`src/rtl/spi_master_rw.sv`:
```
// spi_master_rw: full-duplex SPI master with configurable mode, bit order and per-slave chip selects
module spi_master_rw #(
  parameter int   DATA_WIDTH = 16,
  parameter int   NUM_CS     = 2,
  parameter int   CLK_DIV    = 1,
  parameter logic CPOL       = 1'b0,
  parameter logic CPHA       = 1'b0,
  parameter logic CSNPOL     = 1'b0,
  parameter logic MSB_FIRST  = 1'b1,
  localparam int  CSW        = (NUM_CS > 1) ? $clog2(NUM_CS) : 1
) (
  input  logic                  clk,
  input  logic                  arstn,
  input  logic [DATA_WIDTH-1:0] wdat,
  input  logic [CSW-1:0]        cs_sel,
  input  logic                  load,
  input  logic                  miso,
  output logic                  busy,
  output logic [DATA_WIDTH-1:0] rdat,
  output logic                  rvalid,
  output logic                  sck,
  output logic                  mosi,
  output logic [NUM_CS-1:0]     csn
);
  localparam logic [2:0] IDLE = 3'd0, SETUP = 3'd1, LEAD = 3'd2, TRAIL = 3'd3, HOLD = 3'd4;
  localparam int HW = $clog2(CLK_DIV + 1);
  localparam int BW = $clog2(DATA_WIDTH);
  localparam logic [HW-1:0] H_LAST = HW'(CLK_DIV - 1);
  localparam logic [BW-1:0] B_LAST = BW'(DATA_WIDTH - 1);
  logic [2:0] r_state;
  logic [HW-1:0] r_hcnt;
  logic [BW-1:0] r_bit;
  logic [DATA_WIDTH-1:0] r_tx, r_rx, r_rdat;
  logic [NUM_CS-1:0] r_csn, w_onehot;
  logic r_busy, r_rvalid, r_sck, r_mosi;
  logic w_start, w_hdone, w_last, w_to_lead, w_tx_first, w_wdat_first;
  logic [DATA_WIDTH-1:0] w_tx_shift, w_wdat_shift, w_rx_next;
  assign w_start      = (r_state == IDLE) && load && (32'(cs_sel) < NUM_CS);
  assign w_hdone      = r_hcnt == '0;
  assign w_last       = r_bit == B_LAST;
  assign w_to_lead    = w_hdone && (r_state == SETUP || (r_state == TRAIL && !w_last));
  assign w_onehot     = NUM_CS'(1) << cs_sel;
  assign w_tx_first   = MSB_FIRST ? r_tx[DATA_WIDTH-1] : r_tx[0];
  assign w_wdat_first = MSB_FIRST ? wdat[DATA_WIDTH-1] : wdat[0];
  assign w_tx_shift   = MSB_FIRST ? {r_tx[DATA_WIDTH-2:0], 1'b0} : {1'b0, r_tx[DATA_WIDTH-1:1]};
  assign w_wdat_shift = MSB_FIRST ? {wdat[DATA_WIDTH-2:0], 1'b0} : {1'b0, wdat[DATA_WIDTH-1:1]};
  assign w_rx_next    = MSB_FIRST ? {r_rx[DATA_WIDTH-2:0], miso} : {miso, r_rx[DATA_WIDTH-1:1]};
  // Transfer sequencer: SETUP, DATA_WIDTH x (LEAD, TRAIL), HOLD, each phase H cycles
  always_ff @(posedge clk or negedge arstn) begin
    if (!arstn) begin
      r_state  <= IDLE;
      r_hcnt   <= '0;
      r_bit    <= '0;
      r_tx     <= '0;
      r_rx     <= '0;
      r_rdat   <= '0;
      r_csn    <= {NUM_CS{~CSNPOL}};
      r_busy   <= 1'b0;
      r_rvalid <= 1'b0;
      r_sck    <= CPOL;
      r_mosi   <= 1'b0;
    end else begin
      r_rvalid <= 1'b0;
      if (w_start) begin
        r_state <= SETUP;
        r_hcnt  <= H_LAST;
        r_busy  <= 1'b1;
        r_csn   <= CSNPOL ? w_onehot : ~w_onehot;
        r_tx    <= CPHA ? wdat : w_wdat_shift;
        if (!CPHA) r_mosi <= w_wdat_first;
      end else if (w_to_lead) begin
        r_state <= LEAD;
        r_hcnt  <= H_LAST;
        r_sck   <= ~CPOL;
        r_bit   <= (r_state == TRAIL) ? r_bit + BW'(1) : '0;
        if (CPHA) begin
          r_mosi <= w_tx_first;
          r_tx   <= w_tx_shift;
        end else r_rx <= w_rx_next;
      end else if (r_state == LEAD && w_hdone) begin
        r_state <= TRAIL;
        r_hcnt  <= H_LAST;
        r_sck   <= CPOL;
        if (CPHA) r_rx <= w_rx_next;
        else if (!w_last) begin
          r_mosi <= w_tx_first;
          r_tx   <= w_tx_shift;
        end
      end else if (r_state == TRAIL && w_hdone) begin
        r_state <= HOLD;
        r_hcnt  <= H_LAST;
      end else if (r_state == HOLD && w_hdone) begin
        r_state  <= IDLE;
        r_busy   <= 1'b0;
        r_csn    <= {NUM_CS{~CSNPOL}};
        r_rdat   <= r_rx;
        r_rvalid <= 1'b1;
      end else if (r_state != IDLE) r_hcnt <= r_hcnt - HW'(1);
    end
  end
  assign busy   = r_busy;
  assign rdat   = r_rdat;
  assign rvalid = r_rvalid;
  assign sck    = r_sck;
  assign mosi   = r_mosi;
  assign csn    = r_csn;
endmodule

```
`config.mk`:
```
export PLATFORM = ihp-sg13g2
export DESIGN_NAME = spi_master_rw
export DESIGN_NICKNAME = d
export VERILOG_FILES = /design/src/rtl/spi_master_rw.sv
export SDC_FILE = /design/constraint.sdc
export NUM_CORES = 1
export LEC_CHECK = 0
export BUFFER_PORTS_ARGS = -buffer_cell sg13g2_buf_4
export CAP_MARGIN = 0
export CELL_PAD_IN_SITES_DETAIL_PLACEMENT = 1
export CELL_PAD_IN_SITES_GLOBAL_PLACEMENT = 1
export CORE_MARGIN = 20
export CORE_UTILIZATION = 45
export DETAILED_ROUTE_END_ITERATION = 6
export GPL_TIMING_DRIVEN = 1
export PLACE_DENSITY = 0.87
export SLEW_MARGIN = 20
export SYNTH_ARGS = -nofsm -noshare
export SYNTH_HDL_FRONTEND = slang
export SYNTH_SLANG_ARGS = --single-unit
```
`constraint.sdc`:
```
create_clock -name clk -period 1.2 [get_ports clk]
set_input_delay 0.06 -clock clk [delete_from_list [all_inputs] [get_ports clk]]
set_output_delay 0.06 -clock clk [all_outputs]
set_load 0.02 [all_outputs]
```
`ihp-sg13g2_excerpts/config.mk`:
```
# Some lines of ihp-sg13g2/config.mk
# The design's config.mk overrides what is set with ?=.
export DONT_USE_CELLS += \
sg13g2_lgcp_1 \
sg13g2_sighold \
sg13g2_slgcp_1 \
sg13g2_dfrbp_2
export IO_PLACER_V ?= Metal2
export IO_PLACER_H ?= Metal3
export MIN_ROUTING_LAYER    ?= Metal2
export MAX_ROUTING_LAYER    ?= Metal5
```
`ihp-sg13g2_excerpts/tech.lef`:
```
# Some lines of ihp-sg13g2/lef/sg13g2_tech.lef
LAYER Metal2
  TYPE ROUTING ;
  DIRECTION VERTICAL ;
  PITCH 0.48 ;
  WIDTH 0.20 ;
END Metal2
LAYER Metal3
  TYPE ROUTING ;
  DIRECTION HORIZONTAL ;
  PITCH 0.42 ;
  WIDTH 0.20 ;
END Metal3
LAYER Metal4
  TYPE ROUTING ;
  DIRECTION VERTICAL ;
  PITCH 0.48 ;
  WIDTH 0.20 ;
END Metal4
LAYER Metal5
  TYPE ROUTING ;
  DIRECTION HORIZONTAL ;
  PITCH 0.42 ;
  WIDTH 0.20 ;
END Metal5
# Some lines of ihp-sg13g2/lef/sg13g2_stdcell.lef
SITE CoreSite
  CLASS CORE ;
  SIZE 0.48 BY 3.78 ;
END CoreSite
```
`ihp-sg13g2_excerpts/setRC.tcl`:
```
# Some lines of ihp-sg13g2/setRC.tcl
# kohm/um and pF/um, for estimates until the routed wires are extracted.
set_layer_rc -layer Metal2 -resistance 2.53519E-03 -capacitance 1.69121E-04
set_layer_rc -layer Metal3 -resistance 1.54329E-03 -capacitance 1.82832E-04
set_layer_rc -layer Metal4 -resistance 6.31424E-04 -capacitance 1.66454E-04
set_layer_rc -layer Metal5 -resistance 6.84051E-04 -capacitance 8.57431E-05
set_wire_rc -signal -resistance 2.07259E-03 -capacitance 1.73072E-04
set_wire_rc -clock -resistance 2.48603E-03 -capacitance 1.44812E-04
```
`ihp-sg13g2_excerpts/cells.lib`:
```
/* Parts of the Liberty data used for synthesis and timing (excerpt, values as in the source). It
   holds, for a selection of cell families, the type with the most instances after synthesis of the
   first run. It also covers part of the worst setup path after layout of the first run. Some of
   that path's arcs have their delay table, with only the index points near the path's slews and
   loads. Of an arc's conditions, only those that set its delay on the path are kept. Everything
   else is left out. */
/* ihp-sg13g2/lib/sg13g2_stdcell_typ_1p20V_25C.lib */
library (sg13g2_stdcell_typ_1p20V_25C) {
  delay_model : table_lookup;
  capacitive_load_unit (1,pf);
  leakage_power_unit : "1pW";
  time_unit : "1ns";
  voltage_unit : "1V";
  input_threshold_pct_fall : 50;
  input_threshold_pct_rise : 50;
  nom_temperature : 25;
  nom_voltage : 1.2;
  output_threshold_pct_fall : 50;
  output_threshold_pct_rise : 50;
  slew_lower_threshold_pct_fall : 20;
  slew_lower_threshold_pct_rise : 20;
  slew_upper_threshold_pct_fall : 80;
  slew_upper_threshold_pct_rise : 80;
  operating_conditions (sg13g2_stdcell_typ_1p20V_25C) {
    process : 1;
    temperature : 25;
    voltage : 1.2;
  }
  lu_table_template (TIMING_DELAY_7x7ds1) {
    variable_1 : input_net_transition;
    variable_2 : total_output_net_capacitance;
  }
  cell (sg13g2_buf_1) {
    area : 7.2576;
    pin (X) {
      direction : "output";
      function : "A";
      timing () {
        related_pin : "A";
        timing_sense : positive_unate;
        timing_type : combinational;
        cell_rise (TIMING_DELAY_7x7ds1) {
          index_1 ("0.0186, 0.0966");
          index_2 ("0.001, 0.0234");
          values ( \
            "0.0497009, 0.115315", \
            "0.0829743, 0.149228" \
          );
        }
      }
    }
    pin (A) {
      direction : "input";
      capacitance : 0.00226339;
    }
  }
  cell (sg13g2_dfrbpq_1) {
    area : 48.9888;
    cell_leakage_power : 510.516;
    pin (Q) {
      direction : "output";
      function : "IQ";
      timing () {
        related_pin : "CLK";
        timing_sense : non_unate;
        timing_type : rising_edge;
        cell_rise (TIMING_DELAY_7x7ds1) {
          index_1 ("0.0186, 0.0966");
          index_2 ("0.0234, 0.039");
          values ( \
            "0.221556, 0.264872", \
            "0.259702, 0.303134" \
          );
        }
      }
    }
    pin (CLK) {
      direction : "input";
      capacitance : 0.00276968;
    }
    pin (D) {
      direction : "input";
      capacitance : 0.00141962;
    }
    pin (RESET_B) {
      direction : "input";
      capacitance : 0.00508666;
    }
    ff (IQ,IQN) {
      clear : "RESET_B'";
      clocked_on : "CLK";
      next_state : "D";
    }
  }
  cell (sg13g2_inv_1) {
    area : 5.4432;
    cell_leakage_power : 63.0032;
    pin (Y) {
      direction : "output";
      function : "!(A)";
    }
    pin (A) {
      direction : "input";
      capacitance : 0.00286745;
    }
  }
  cell (sg13g2_mux2_1) {
    area : 18.144;
    cell_leakage_power : 246.339;
    pin (X) {
      direction : "output";
      function : "(!S*A0)+(S*A1)";
    }
    pin (A0) {
      direction : "input";
      capacitance : 0.00278055;
    }
    pin (A1) {
      direction : "input";
      capacitance : 0.00288461;
    }
    pin (S) {
      direction : "input";
      capacitance : 0.00505031;
    }
  }
  cell (sg13g2_mux2_2) {
    area : 19.9584;
    pin (X) {
      direction : "output";
      function : "(!S*A0)+(S*A1)";
      timing () {
        related_pin : "S";
        timing_sense : negative_unate;
        timing_type : combinational;
        when : "(A0 * !A1)";
        cell_fall (TIMING_DELAY_7x7ds1) {
          index_1 ("0.0186, 0.0966");
          index_2 ("0.001, 0.0468, 0.078");
          values ( \
            "0.15996, 0.238554, 0.27659", \
            "0.193317, 0.272163, 0.310003" \
          );
        }
      }
    }
    pin (A0) {
      direction : "input";
      capacitance : 0.00277208;
    }
    pin (A1) {
      direction : "input";
      capacitance : 0.00287527;
    }
    pin (S) {
      direction : "input";
      capacitance : 0.00504218;
    }
  }
  cell (sg13g2_nand4_1) {
    area : 10.8864;
    pin (Y) {
      direction : "output";
      function : "!(A*B*C*D)";
      timing () {
        related_pin : "D";
        timing_sense : negative_unate;
        timing_type : combinational;
        cell_rise (TIMING_DELAY_7x7ds1) {
          index_1 ("0.0966, 0.174");
          index_2 ("0.001, 0.0234");
          values ( \
            "0.0675785, 0.143957", \
            "0.0875561, 0.180406" \
          );
        }
      }
    }
    pin (A) {
      direction : "input";
      capacitance : 0.00287103;
    }
    pin (B) {
      direction : "input";
      capacitance : 0.00301034;
    }
    pin (C) {
      direction : "input";
      capacitance : 0.00302907;
    }
    pin (D) {
      direction : "input";
      capacitance : 0.00299934;
    }
  }
  cell (sg13g2_o21ai_1) {
    area : 9.072;
    cell_leakage_power : 126.64;
    pin (Y) {
      direction : "output";
      function : "!((A1+A2)*B1)";
    }
    pin (A1) {
      direction : "input";
      capacitance : 0.00337155;
    }
    pin (A2) {
      direction : "input";
      capacitance : 0.0033406;
    }
    pin (B1) {
      direction : "input";
      capacitance : 0.00320963;
    }
  }
}
```
Use of the excerpt's cells after synthesis of the first run
Instances and area: dfrbpq_1 (count 61, total area 2988.3 µm²); mux2_1 (count 56, total area 1016.1 µm²); o21ai_1 (count 11, total area 99.8 µm²); inv_1 (count 11, total area 59.9 µm²); mux2_2 (count 6, total area 119.8 µm²); nand4_1 (count 3, total area 32.7 µm²); buf_1 (count 1, total area 7.3 µm²); types not in the excerpt (19) (count 45, total area 528.0 µm²); all cells (count 194, total area 4851.7 µm²).

Slew, load and delay along the final worst setup path of the first run
Loads are pin plus wire capacitance. Wire resistance can move a delay away from a plain table lookup.

Path type: register to register. Clock arrival at the launching flip-flop: 0.3247 ns.

Arc by arc: dfrbpq_1 (pins CLK to Q, transitions rise to rise, wire delay to the input 0.0000 ns, input slew 0.0300 ns, fanout 5, load 0.0252 pF, arc delay 0.2319 ns, output arrival 0.5566 ns); nand4_1 (pins C to Y, transitions rise to fall, wire delay to the input 0.0005 ns, input slew 0.1082 ns, fanout 2, load 0.0065 pF, arc delay 0.1528 ns, output arrival 0.7098 ns); nand4_1 (pins D to Y, transitions fall to rise, wire delay to the input 0.0000 ns, input slew 0.1097 ns, fanout 2, load 0.0085 pF, arc delay 0.0976 ns, output arrival 0.8074 ns); buf_1 (pins A to X, transitions rise to rise, wire delay to the input 0.0001 ns, input slew 0.0722 ns, fanout 2, load 0.0130 pF, arc delay 0.1078 ns, output arrival 0.9152 ns); buf_4 (pins A to X, transitions rise to rise, wire delay to the input 0.0001 ns, input slew 0.0618 ns, fanout 8, load 0.0560 pF, arc delay 0.1383 ns, output arrival 1.0536 ns); mux2_2 (pins S to X, transitions rise to fall, wire delay to the input 0.0015 ns, input slew 0.0711 ns, fanout 1, load 0.0052 pF, arc delay 0.1897 ns, output arrival 1.2448 ns); mux2_1 (pins A1 to X, transitions fall to fall, wire delay to the input 0.0001 ns, input slew 0.0398 ns, fanout 1, load 0.0035 pF, arc delay 0.1139 ns, output arrival 1.3587 ns).

Arrival time: 1.3588 ns. Required time: 1.4102 ns. Path slack: 0.0514 ns.

==> run_summary.xml, run 1 <==
<?xml version="1.0" encoding="UTF-8"?>
<metrics>
  <group name="run_status">
    <metric name="outcome" unit="">finished, violations left</metric>
    <metric name="failed_checks" unit="">max-fanout violations</metric>
  </group>
  <group name="detailed_routing">
    <metric name="detail_route.wl_per_cell" unit="um">29.98</metric>
    <metric name="drc" unit="">0</metric>
    <metric name="post_drt_via_cell_ratio" unit="">5.957</metric>
    <metric name="postRouteAntennaNets" unit="">0</metric>
    <metric name="drt_wl_total" unit="um">8963</metric>
    <metric name="first_pass_iters" unit="">4</metric>
    <metric name="detail_route.iter0.violations" unit="">128</metric>
    <metric name="via_count" unit="">1781</metric>
  </group>
  <group name="cts">
    <metric name="worst_skew_pair.late_latency" unit="ns">0.33</metric>
    <metric name="cts_inserted_buffers" unit="">17</metric>
    <metric name="clkSlewWorstSetupHoldPaths" unit="ns">0.03</metric>
    <metric name="cts.sink_count" unit="">61</metric>
    <metric name="tritoncts" unit="">built</metric>
    <metric name="cts.path.max_buffers" unit="">2</metric>
    <metric name="h-tree-depth" unit="">4</metric>
    <metric name="clk_root_buffer_cell" unit="">buf_4</metric>
  </group>
  <group name="cells_and_area">
    <metric name="inserted_diodes" unit="">0</metric>
    <metric name="areaGrowthSynthToFinish" unit="%">29.88</metric>
    <metric name="layout-drive-gt1-share" unit="%">27.09</metric>
    <metric name="final_area" unit="um2">6301</metric>
    <metric name="multi_input_area" unit="um2">1633</metric>
    <metric name="num-fill-cells" unit="">569</metric>
    <metric name="fin_nets" unit="">319</metric>
    <metric name="sequential_cell_area" unit="um2">2988</metric>
  </group>
  <group name="die">
    <metric name="core_footprint" unit="um2">10140</metric>
    <metric name="design.die.area" unit="um2">20690</metric>
    <metric name="number_of_well_tap_cells_placed" unit="">0</metric>
    <metric name="die_w" unit="um">143.8</metric>
    <metric name="floorplan.io_pins" unit="">43</metric>
    <metric name="die_h" unit="um">143.8</metric>
    <metric name="initial_core_utilization" unit="%">47.84</metric>
    <metric name="num_rows" unit="">26</metric>
  </group>
  <group name="sta">
    <metric name="report.final.hold_viol_count" unit="">0</metric>
    <metric name="slew_headroom" unit="%">90.51</metric>
    <metric name="worstMarginPinSlew" unit="ns">0.2379</metric>
    <metric name="post-route-period-util" unit="%">95.71</metric>
    <metric name="clock_skew" unit="ns">0.003832</metric>
    <metric name="worst_slack" unit="ns">0.05145</metric>
    <metric name="final_count_of_negative_setup_slack_endpoints" unit="">0</metric>
    <metric name="drv_fanout" unit="">1</metric>
    <metric name="fin_setup_tns" unit="ns">0</metric>
    <metric name="hold-worst-slack" unit="ns">0.2593</metric>
    <metric name="final-max-slew-violation-count" unit="">0</metric>
    <metric name="finalWorstPathRequiredPeriod" unit="ns">1.149</metric>
    <metric name="maximum_achievable_frequency" unit="MHz">870.7</metric>
  </group>
  <group name="synth">
    <metric name="netlist_area" unit="um2">4852</metric>
    <metric name="synthesis.nets" unit="">215</metric>
    <metric name="postSynthRegisterBits" unit="">61</metric>
    <metric name="yosysMostFrequentCell" unit="">dfrbpq_1</metric>
    <metric name="yosys_warnings" unit="">1</metric>
    <metric name="synth_top_area_share" unit="%">61.59</metric>
    <metric name="netlist_instances" unit="">194</metric>
    <metric name="cell_type_with_the_largest_total_area_after_synthesis" unit="">dfrbpq_1</metric>
    <metric name="top_reg_cell_synth" unit="">dfrbpq_1</metric>
    <metric name="yosysSeqAreaShare" unit="%">61.59</metric>
    <metric name="avgSynthCellArea" unit="um2">25.01</metric>
    <metric name="yosys.cell_types.count" unit="">26</metric>
    <metric name="yosys-top-cells-area" unit="">dfrbpq_1 62%, mux2_1 21%, mux2_2 2.5%</metric>
    <metric name="synth.top_cells.by_count" unit="">61 x dfrbpq_1, 56 x mux2_1, 11 x inv_1, 11 x o21ai_1, 6 x mux2_2</metric>
  </group>
  <group name="placement">
    <metric name="gp_congestion" unit="">0.4912</metric>
    <metric name="dpl_cell_area" unit="um2">5518</metric>
    <metric name="place_ws" unit="ns">0.009681</metric>
    <metric name="port_buffers" unit="">42</metric>
    <metric name="place.detailed.hpwl" unit="um">6386</metric>
  </group>
  <group name="setup_path">
    <metric name="cp.required" unit="ns">1.41</metric>
    <metric name="critical_path.startpoint_type" unit="">flop</metric>
    <metric name="critPathCaptureType" unit="">flop</metric>
    <metric name="setup.reg_to_reg.worst_slack" unit="ns">0.05</metric>
    <metric name="worst-path-max-fanout" unit="">8</metric>
    <metric name="critPathKind" unit="">flop to flop</metric>
    <metric name="rr_worst_depth" unit="">6</metric>
    <metric name="critical_path.reg2reg.startpoint" unit="">r_bit[0]</metric>
    <metric name="timing.critical_path.cells" unit="">nand4_1, nand4_1, buf_1, buf_4, mux2_2, mux2_1</metric>
    <metric name="critPathSlowestCell" unit="">dfrbpq_1</metric>
    <metric name="timing.critical_path.slowest_cell_delay" unit="ns">0.23</metric>
    <metric name="crit_path_frequent_cell" unit="">nand4_1</metric>
    <metric name="timing.rr.end" unit="">r_tx[5]</metric>
    <metric name="timing.critical_path.arrival" unit="ns">1.36</metric>
  </group>
  <group name="global_route">
    <metric name="grt_start_max_net_pins" unit="">17</metric>
    <metric name="number_of_antenna_violations_at_the_first_check_in_global_routing" unit="">0</metric>
    <metric name="grt.total_usage" unit="%">6.404</metric>
    <metric name="via_count_of_the_first_global_routing_pass" unit="">2018</metric>
    <metric name="grt_pass1_wl" unit="um">14100</metric>
    <metric name="global_route.overflow_total" unit="">0</metric>
  </group>
  <group name="hold_path">
    <metric name="timing.hold.worst.class" unit="">input pin to flop</metric>
    <metric name="min_path_cells" unit="">3</metric>
    <metric name="worst_hold_startpoint" unit="">cs_sel</metric>
    <metric name="hold_end" unit="">csn[0]</metric>
  </group>
  <group name="pwr">
    <metric name="ir_drop" unit="V">0.007858</metric>
    <metric name="power_density_over_cell_area" unit="nW/um2">1113</metric>
    <metric name="report.power.total" unit="mW">7.016</metric>
    <metric name="leakage" unit="nW">267.1</metric>
  </group>
  <group name="flow_run">
    <metric name="number_of_max_cap_violations" unit="">0</metric>
  </group>
</metrics>
[power by group]
part | switching, mW | total (mW) | internal, mW
logic | 0.547 | 1.41 | 0.859
clock network | 0.572 | 1.58 | 1.01
registers | 0.331 | 4.03 | 3.70
[area by class of cell]
class | instances | share of cell area [%]
Timing Repair Buffer | 95 | 19.23
Clock buffer | 17 | 6.219
Inverter | 11 | 0.9502
Multi-Input combinational cell | 112 | 25.91
Sequential cell | 61 | 47.42
Clock inverter | 3 | 0.2591
[through the flow]
stage                     utilization (%)  std cells
after floorplan                         -        194
after global placement              54.40        256
after detailed placement            54.40        256
after CTS                           61.65        296
after global routing                62.13        299
final                               62.13        299
[cell families (layout without fill, tap and decap cells)]
logic type      after synthesis  after routing  synth area share [%]
buf+inv                      21            126                 4.974
compound gates               20             20                 4.001
mux                          62             62                 23.41
flops                        61             61                 61.59
simple gates                 30             30                 6.021
[metal layers]
layer / up-vias / track usage (%) / routed length (um)
Metal1: 939 / - / -
Metal2: 821 / 17.61 / 5363
Metal3: 21 / 9.048 / 3492
Metal4: 0 / 0 / 107
Metal5: - / 0 / 0
[how the worst max path moves through the flow]
stage               startpoint  endpoint  slack [ns]  depth (start not counted)
floorplan           r_state[2]  r_rx[13]        0.17                          6
global placement      r_bit[0]  r_tx[15]        0.07                          5
detailed placement  r_state[2]  r_tx[15]        0.01                          5
CTS                 r_state[2]  r_tx[15]       0.009                          5
global route          r_bit[0]      mosi     -0.0007                          6
finish                r_bit[0]   r_tx[5]        0.05                          6
[cell usage in the layout (no fill, tap or decap)]
master          n
a21o_1          3
nor3_1          1
a21oi_1         5
nor3_2          2
buf_1          22
buf_4          46
nand2_2         2
nand3_1         5
nor2_2          1
nand2_1         4
or3_1           2
mux2_1         56
or2_1           1
o21ai_1        11
a22oi_1         1
nor2_1          3
buf_8          16
inv_1          14
nand2b_1        2
nand3b_1        3
dfrbpq_1       61
mux2_2          6
nand4_1         3
dlygate4sd3_1  20
and2_1          1
buf_2           8
[what timing repair did]
item	4_1_cts	5_1_grt
gates resized for setup	0	5
endpoints found under the setup margin	0	32
hold buffers	20	0
hold endpoints to repair	25	0
setup buffers	0	3
[state kept, by name (all words and copies together) (netlist names), 2 cells and up]
register,cells
r_tx,15
r_bit,4
csn,2
r_state,3
rdat,16
r_rx,16
[critical path, delay by kind of cell (launching register included)]
kind,cells,cell delay (ns)
flops,1,0.23
mux,2,0.30
buf+inv,2,0.25
simple gates,2,0.25
Note: power is estimated with default switching activity, not from simulation.
==> run 2: changes to the inputs <==
--- a/config.mk
+++ b/config.mk
@@ -5,15 +5,16 @@
 export SDC_FILE = /design/constraint.sdc
 export NUM_CORES = 1
 export LEC_CHECK = 0
-export BUFFER_PORTS_ARGS = -buffer_cell sg13g2_buf_4
 export CAP_MARGIN = 0
 export CELL_PAD_IN_SITES_DETAIL_PLACEMENT = 1
 export CELL_PAD_IN_SITES_GLOBAL_PLACEMENT = 1
 export CORE_MARGIN = 20
 export CORE_UTILIZATION = 45
 export DETAILED_ROUTE_END_ITERATION = 6
+export DONT_BUFFER_PORTS = 1
+export GPL_ROUTABILITY_DRIVEN = 1
 export GPL_TIMING_DRIVEN = 1
-export PLACE_DENSITY = 0.87
+export PLACE_DENSITY = 0.82
 export SLEW_MARGIN = 20
 export SYNTH_ARGS = -nofsm -noshare
 export SYNTH_HDL_FRONTEND = slang
==> run 2 against run 1 <==
Against the previous run:
- the flow still finishes with violations (max-fanout violations)
- cell area down 9.4%
- hold slack worse by 0.051 ns
- sequential share of layout area up 4.9 points
- worst setup slack better by 0.0020 ns
- die area unchanged
- clock skew up 0.0031 ns
- flip-flop and latch count unchanged
- non-clock buffer count down 41
- critical path depth unchanged
- final cell count down 14%
==> run_summary.xml, run 2 (synthesis gave the netlist of run 1 again) <==
<?xml version="1.0" encoding="UTF-8"?>
<metrics>
  <group name="setup_path">
    <metric name="timing.critical_path.arrival" unit="ns">1.35</metric>
    <metric name="critical_path.reg2reg.startpoint" unit="">r_bit[0]</metric>
    <metric name="critPathKind" unit="">flop to flop</metric>
    <metric name="timing.critical_path.cells" unit="">nand4_1, nand4_1, buf_2, buf_2, mux2_1, mux2_1</metric>
    <metric name="cp.buffers_inverters" unit="">2</metric>
    <metric name="setup.reg_to_reg.worst_slack" unit="ns">0.05</metric>
    <metric name="critPathSlowestCell" unit="">dfrbpq_1</metric>
    <metric name="critical_path.startpoint_type" unit="">flop</metric>
    <metric name="timing.rr.end" unit="">r_tx[11]</metric>
    <metric name="cp.required" unit="ns">1.40</metric>
    <metric name="critPathCaptureType" unit="">flop</metric>
    <metric name="rr_worst_depth" unit="">6</metric>
    <metric name="crit_family" unit="">multiplexers</metric>
    <metric name="timing.critical_path.slowest_cell_delay" unit="ns">0.22</metric>
    <metric name="worst-path-max-fanout" unit="">7</metric>
  </group>
  <group name="global_route">
    <metric name="number_of_antenna_violations_at_the_first_check_in_global_routing" unit="">0</metric>
    <metric name="grt_pass1_wl" unit="um">12550</metric>
    <metric name="grt.total_usage" unit="%">5.782</metric>
    <metric name="via_count_of_the_first_global_routing_pass" unit="">1771</metric>
    <metric name="grt_start_max_net_pins" unit="">62</metric>
    <metric name="global_route.overflow_total" unit="">0</metric>
  </group>
  <group name="placement">
    <metric name="gp_congestion" unit="">0.4890</metric>
    <metric name="place_inst" unit="">210</metric>
    <metric name="place.detailed.hpwl" unit="um">5725</metric>
    <metric name="place_ws" unit="ns">0.02762</metric>
    <metric name="port_buffers" unit="">0</metric>
    <metric name="dpl_cell_area" unit="um2">4863</metric>
  </group>
  <group name="pwr">
    <metric name="leakage" unit="nW">303.5</metric>
    <metric name="power.share.clock" unit="%">22.8</metric>
    <metric name="power_density_over_cell_area" unit="nW/um2">1196</metric>
    <metric name="ir_drop" unit="V">0.006617</metric>
    <metric name="sequential_power_share" unit="%">59.6</metric>
    <metric name="report.power.total" unit="mW">6.833</metric>
    <metric name="swShare" unit="%">20.49</metric>
    <metric name="power.share.combinational" unit="%">17.5</metric>
    <metric name="switchingPower" unit="mW">1.400</metric>
    <metric name="internal_power" unit="mW">5.432</metric>
  </group>
  <group name="die">
    <metric name="core_footprint" unit="um2">10140</metric>
    <metric name="die_w" unit="um">143.8</metric>
    <metric name="die_h" unit="um">143.8</metric>
    <metric name="num_rows" unit="">26</metric>
    <metric name="number_of_well_tap_cells_placed" unit="">0</metric>
    <metric name="initial_core_utilization" unit="%">47.84</metric>
    <metric name="floorplan.io_pins" unit="">43</metric>
    <metric name="design.die.area" unit="um2">20690</metric>
  </group>
  <group name="detailed_routing">
    <metric name="first_pass_iters" unit="">4</metric>
    <metric name="drt_wl_total" unit="um">8198</metric>
    <metric name="post_drt_via_cell_ratio" unit="">6.240</metric>
    <metric name="detail_route.wl_per_cell" unit="um">31.78</metric>
    <metric name="drc" unit="">0</metric>
    <metric name="via_count" unit="">1610</metric>
    <metric name="postRouteAntennaNets" unit="">0</metric>
    <metric name="detail_route.iter0.violations" unit="">100</metric>
  </group>
  <group name="sta">
    <metric name="worst_slack" unit="ns">0.05348</metric>
    <metric name="final_count_of_negative_setup_slack_endpoints" unit="">0</metric>
    <metric name="post-route-period-util" unit="%">95.54</metric>
    <metric name="maximum_achievable_frequency" unit="MHz">872.2</metric>
    <metric name="report.final.hold_viol_count" unit="">0</metric>
    <metric name="drv_fanout" unit="">2</metric>
    <metric name="finalWorstPathRequiredPeriod" unit="ns">1.147</metric>
    <metric name="final-max-slew-violation-count" unit="">0</metric>
    <metric name="clock_skew" unit="ns">0.006931</metric>
    <metric name="worstMarginPinSlew" unit="ns">0.2072</metric>
    <metric name="fin_setup_tns" unit="ns">0</metric>
    <metric name="slew_headroom" unit="%">91.74</metric>
  </group>
  <group name="run_status">
    <metric name="failed_checks" unit="">max-fanout violations</metric>
    <metric name="outcome" unit="">finished, violations left</metric>
  </group>
  <group name="cells_and_area">
    <metric name="fin_nets" unit="">278</metric>
    <metric name="layout_common_cells" unit="">61 x dfrbpq_1, 56 x mux2_1, 27 x buf_1</metric>
    <metric name="areaGrowthSynthToFinish" unit="%">17.73</metric>
    <metric name="layout-drive-gt1-share" unit="%">12.79</metric>
    <metric name="final_common_cell" unit="">dfrbpq_1</metric>
    <metric name="final_area" unit="um2">5712</metric>
    <metric name="inserted_diodes" unit="">0</metric>
    <metric name="stdcell_count" unit="">258</metric>
  </group>
  <group name="cts">
    <metric name="cts_inserted_buffers" unit="">17</metric>
    <metric name="clkSlewWorstSetupHoldPaths" unit="ns">0.03</metric>
    <metric name="cts.path.max_buffers" unit="">2</metric>
    <metric name="worst_skew_pair.late_latency" unit="ns">0.33</metric>
    <metric name="h-tree-depth" unit="">4</metric>
    <metric name="tritoncts" unit="">built</metric>
    <metric name="clk_root_buffer_cell" unit="">buf_4</metric>
    <metric name="cts.sink_count" unit="">61</metric>
  </group>
  <group name="hold_path">
    <metric name="timing.hold.worst.class" unit="">input pin to flop</metric>
    <metric name="worst_hold_startpoint" unit="">cs_sel</metric>
    <metric name="min_path_cells" unit="">2</metric>
    <metric name="hold_end" unit="">csn[0]</metric>
  </group>
  <group name="flow_run">
    <metric name="number_of_max_cap_violations" unit="">0</metric>
  </group>
</metrics>
-- run 2: through the flow --
| stage | util, % | hold slack, ns |
|---|---|---|
| floorplan | - | 0.1415 |
| global placement | 47.94 | 0.1518 |
| detailed placement | 47.94 | 0.1614 |
| CTS | 55.13 | -0.1521 |
| global route | 56.31 | 0.1898 |
| finish | 56.31 | 0.2079 |
-- run 2: final cells by class --
| cell class | instances | area [um2] |
|---|---|---|
| clock buffers | 17 | 391.9 |
| clock inverters | 3 | 16.33 |
| fillers | 570 | 4431 |
| inverters | 11 | 59.88 |
| multi-input cells | 112 | 1626 |
| flip-flops and latches | 61 | 2988 |
| repair buffers | 54 | 629.6 |
-- run 2: worst max-delay path by stage --
stage,startpoint,to,slack (ns),cells after the start
CTS,r_bit[0],r_tx[2],0.04,6
floorplan,r_state[2],r_rx[13],0.17,6
finish,r_bit[0],r_tx[11],0.05,6
global placement,r_state[2],r_tx[6],0.11,5
global route,r_bit[0],r_tx[11],-0.01,6
detailed placement,r_state[2],r_tx[11],0.03,5
-- run 2: what timing repair did --
action	CTS	global route
setup buffers	1	5
setup endpoints to repair	1	16
gates resized for setup	1	2
cloned	0	0
endpoints found under the hold margin	82	62
hold buffers	19	3
pin swaps	1	1
-- run 2: power by group through the flow --
stage / Sequential (mW) / Combinational (mW) / Clock (mW)
after floorplan: 3.99 / 0.988 / 0
after global placement: 4.09 / 1.03 / 0
after detailed placement: 4.10 / 1.11 / 0
after CTS: 4.09 / 1.16 / 1.59
after global routing: 4.15 / 1.30 / 1.67
final: 4.07 / 1.20 / 1.56
-- run 2: per-layer routing --
layer / wire, um / track usage [%]
Metal5: 0 / 0
Metal2: 4715 / 15.38
Metal4: 106 / 0
Metal3: 3376 / 8.558
==> run 3: changes to the inputs <==
--- a/config.mk
+++ b/config.mk
@@ -5,16 +5,15 @@
 export SDC_FILE = /design/constraint.sdc
 export NUM_CORES = 1
 export LEC_CHECK = 0
+export BUFFER_PORTS_ARGS = -buffer_cell sg13g2_buf_4
 export CAP_MARGIN = 0
 export CELL_PAD_IN_SITES_DETAIL_PLACEMENT = 1
 export CELL_PAD_IN_SITES_GLOBAL_PLACEMENT = 1
-export CORE_MARGIN = 20
-export CORE_UTILIZATION = 45
+export CORE_UTILIZATION = 43
 export DETAILED_ROUTE_END_ITERATION = 6
-export DONT_BUFFER_PORTS = 1
 export GPL_ROUTABILITY_DRIVEN = 1
 export GPL_TIMING_DRIVEN = 1
-export PLACE_DENSITY = 0.82
+export PLACE_DENSITY = 0.87
 export SLEW_MARGIN = 20
 export SYNTH_ARGS = -nofsm -noshare
 export SYNTH_HDL_FRONTEND = slang
==> constraint.sdc (replaced) <==
create_clock -name clk -period 0.95 [get_ports clk]
set_input_delay 0.0475 -clock clk [delete_from_list [all_inputs] [get_ports clk]]
set_output_delay 0.0475 -clock clk [all_outputs]
set_load 0.02 [all_outputs]
==> run 3 against run 2 <==
Against the previous run:
- the run ends with max-fanout violations, negative setup slack unresolved
- hold slack improved by 0.034 ns
- sequential power grew 26%
- clock-buffer cell count is 12 higher
- sequential share of layout area is 7.9 points lower
- critical path depth down 1
- worst setup slack lost 0.25 ns
- cell area grew 18%
- total power increased by 41%
- clock power up 44%
- register-to-register slack got worse by 0.25 ns
- via count rose by 26%
- critical path type unchanged
- largest power group unchanged
==> run_summary.xml, run 3 (synthesis gave the netlist of run 1 again) <==
<?xml version="1.0" encoding="UTF-8"?>
<metrics>
  <group name="detailed_routing">
    <metric name="detail_route.wl_per_cell" unit="um">33.09</metric>
    <metric name="metal4_wirelength" unit="um">404</metric>
    <metric name="drc" unit="">0</metric>
    <metric name="via_count" unit="">2024</metric>
    <metric name="post_drt_via_cell_ratio" unit="">6.190</metric>
    <metric name="drt_wl_total" unit="um">10820</metric>
    <metric name="route.metal3.wl" unit="um">3978</metric>
    <metric name="metal2_length" unit="um">6438</metric>
    <metric name="first_pass_iters" unit="">4</metric>
    <metric name="postRouteAntennaNets" unit="">0</metric>
    <metric name="detail_route.iter0.violations" unit="">184</metric>
  </group>
  <group name="sta">
    <metric name="post-route-period-util" unit="%">121.2</metric>
    <metric name="slew_headroom" unit="%">89.21</metric>
    <metric name="drv_fanout" unit="">1</metric>
    <metric name="worstMarginPinSlew" unit="ns">0.2705</metric>
    <metric name="clock_skew" unit="ns">0.01461</metric>
    <metric name="worst_slack" unit="ns">-0.2014</metric>
    <metric name="grt_setup_unrepaired" unit="">yes</metric>
    <metric name="final-max-slew-violation-count" unit="">0</metric>
    <metric name="finalWorstPathRequiredPeriod" unit="ns">1.151</metric>
    <metric name="final_count_of_negative_setup_slack_endpoints" unit="">35</metric>
    <metric name="fin_setup_tns" unit="ns">-5.167</metric>
    <metric name="report.final.hold_viol_count" unit="">0</metric>
    <metric name="maximum_achievable_frequency" unit="MHz">868.5</metric>
    <metric name="hold-worst-slack" unit="ns">0.2421</metric>
  </group>
  <group name="setup_path">
    <metric name="setup.reg_to_reg.worst_slack" unit="ns">-0.20</metric>
    <metric name="worst-path-max-fanout" unit="">8</metric>
    <metric name="rr_worst_depth" unit="">5</metric>
    <metric name="timing.rr.end" unit="">r_tx[2]</metric>
    <metric name="critPathCaptureType" unit="">flop</metric>
    <metric name="critical_path.reg2reg.startpoint" unit="">r_bit[2]</metric>
    <metric name="timing.critical_path.arrival" unit="ns">1.37</metric>
    <metric name="critPathKind" unit="">flop to flop</metric>
    <metric name="critical_path.startpoint_type" unit="">flop</metric>
    <metric name="cp.required" unit="ns">1.17</metric>
  </group>
  <group name="cts">
    <metric name="clk_root_buffer_cell" unit="">buf_4</metric>
    <metric name="tritoncts" unit="">built</metric>
    <metric name="worst_skew_pair.late_latency" unit="ns">0.35</metric>
    <metric name="clkSlewWorstSetupHoldPaths" unit="ns">0.04</metric>
    <metric name="cts.path.max_buffers" unit="">2</metric>
    <metric name="h-tree-depth" unit="">4</metric>
    <metric name="cts_inserted_buffers" unit="">17</metric>
    <metric name="cts.sink_count" unit="">61</metric>
  </group>
  <group name="die">
    <metric name="initial_core_utilization" unit="%">45.02</metric>
    <metric name="design.die.area" unit="um2">19940</metric>
    <metric name="die_h" unit="um">141.2</metric>
    <metric name="core_footprint" unit="um2">10780</metric>
    <metric name="num_rows" unit="">27</metric>
    <metric name="floorplan.io_pins" unit="">43</metric>
    <metric name="number_of_well_tap_cells_placed" unit="">0</metric>
    <metric name="die_w" unit="um">141.2</metric>
  </group>
  <group name="pwr">
    <metric name="power_density_over_cell_area" unit="nW/um2">1423</metric>
    <metric name="report.power.total" unit="mW">9.602</metric>
    <metric name="leakage" unit="nW">281.1</metric>
    <metric name="ir_drop" unit="V">0.009816</metric>
  </group>
  <group name="placement">
    <metric name="gp_congestion" unit="">0.4530</metric>
    <metric name="place.detailed.hpwl" unit="um">6266</metric>
    <metric name="place_ws" unit="ns">-0.06378</metric>
    <metric name="place_inst" unit="">267</metric>
    <metric name="dpl_cell_area" unit="um2">5735</metric>
    <metric name="port_buffers" unit="">42</metric>
  </group>
  <group name="cells_and_area">
    <metric name="layout_common_cells" unit="">56 x mux2_1, 56 x dfrbpq_1, 49 x buf_4</metric>
    <metric name="inserted_diodes" unit="">0</metric>
    <metric name="fin_nets" unit="">335</metric>
    <metric name="layout-drive-gt1-share" unit="%">33.03</metric>
    <metric name="final_area" unit="um2">6746</metric>
    <metric name="finalCoreUtilization" unit="%">62.59</metric>
    <metric name="areaGrowthSynthToFinish" unit="%">39.04</metric>
    <metric name="stdcell_count" unit="">327</metric>
  </group>
  <group name="run_status">
    <metric name="failed_checks" unit="">max-fanout violations, negative setup slack</metric>
    <metric name="outcome" unit="">finished, violations left</metric>
  </group>
  <group name="global_route">
    <metric name="number_of_antenna_violations_at_the_first_check_in_global_routing" unit="">0</metric>
    <metric name="grt_pass1_wl" unit="um">14930</metric>
    <metric name="global_route.overflow_total" unit="">0</metric>
    <metric name="grt.total_usage" unit="%">7.103</metric>
    <metric name="grt_start_max_net_pins" unit="">17</metric>
    <metric name="via_count_of_the_first_global_routing_pass" unit="">2114</metric>
  </group>
  <group name="flow_run">
    <metric name="number_of_max_cap_violations" unit="">0</metric>
  </group>
  <group name="hold_path">
    <metric name="hold_end" unit="">csn[0]</metric>
    <metric name="min_path_cells" unit="">3</metric>
    <metric name="timing.hold.worst.class" unit="">input pin to flop</metric>
    <metric name="worst_hold_startpoint" unit="">cs_sel</metric>
  </group>
</metrics>
[run 3: worst max-delay path by stage]
stage          startpoint       end  depth (start not counted)
2_1_floorplan      r_hcnt  r_tx[10]                          6
3_3_place_gp     r_bit[1]   r_tx[4]                          5
3_5_place_dp     r_bit[1]   r_tx[2]                          5
4_1_cts          r_bit[1]   r_tx[2]                          5
5_1_grt          r_bit[2]   r_tx[2]                          5
6_report         r_bit[2]   r_tx[2]                          5
[run 3: layout make-up]
| cell class | instances | area, um2 |
|---|---|---|
| multi-input combinational | 112 | 1658 |
| inverter | 11 | 61.69 |
| fill | 617 | 4032 |
| sequential | 61 | 2997 |
| timing repair buffer | 111 | 1533 |
| clock inverter | 3 | 16.33 |
| clock buffer | 29 | 479.0 |
[run 3: power breakdown]
part / switching, mW / total, mW / internal, mW
clock network: 0.831 / 2.25 / 1.42
logic: 0.908 / 2.24 / 1.33
registers: 0.428 / 5.11 / 4.69
[run 3: repair_timing]
action	4_1_cts	5_1_grt
gates resized for setup	5	19
setup buffers	3	7
hold buffers	20	0
pin swaps	1	8
setup endpoints to repair	35	56
hold endpoints to repair	29	0
[run 3: per-layer routing]
metal | share of wire, % | global-route usage [%]
Metal5 | 0 | 0
Metal4 | 3.7 | 0
Metal3 | 37 | 9.618
Metal2 | 59 | 20.06
[run 3: critical path, stage by stage, from the launching register on]
cell,delay [ns]
dfrbpq_2,0.20
nand4_1,0.21
nand4_1,0.13
buf_4,0.16
mux2_2,0.19
mux2_1,0.13
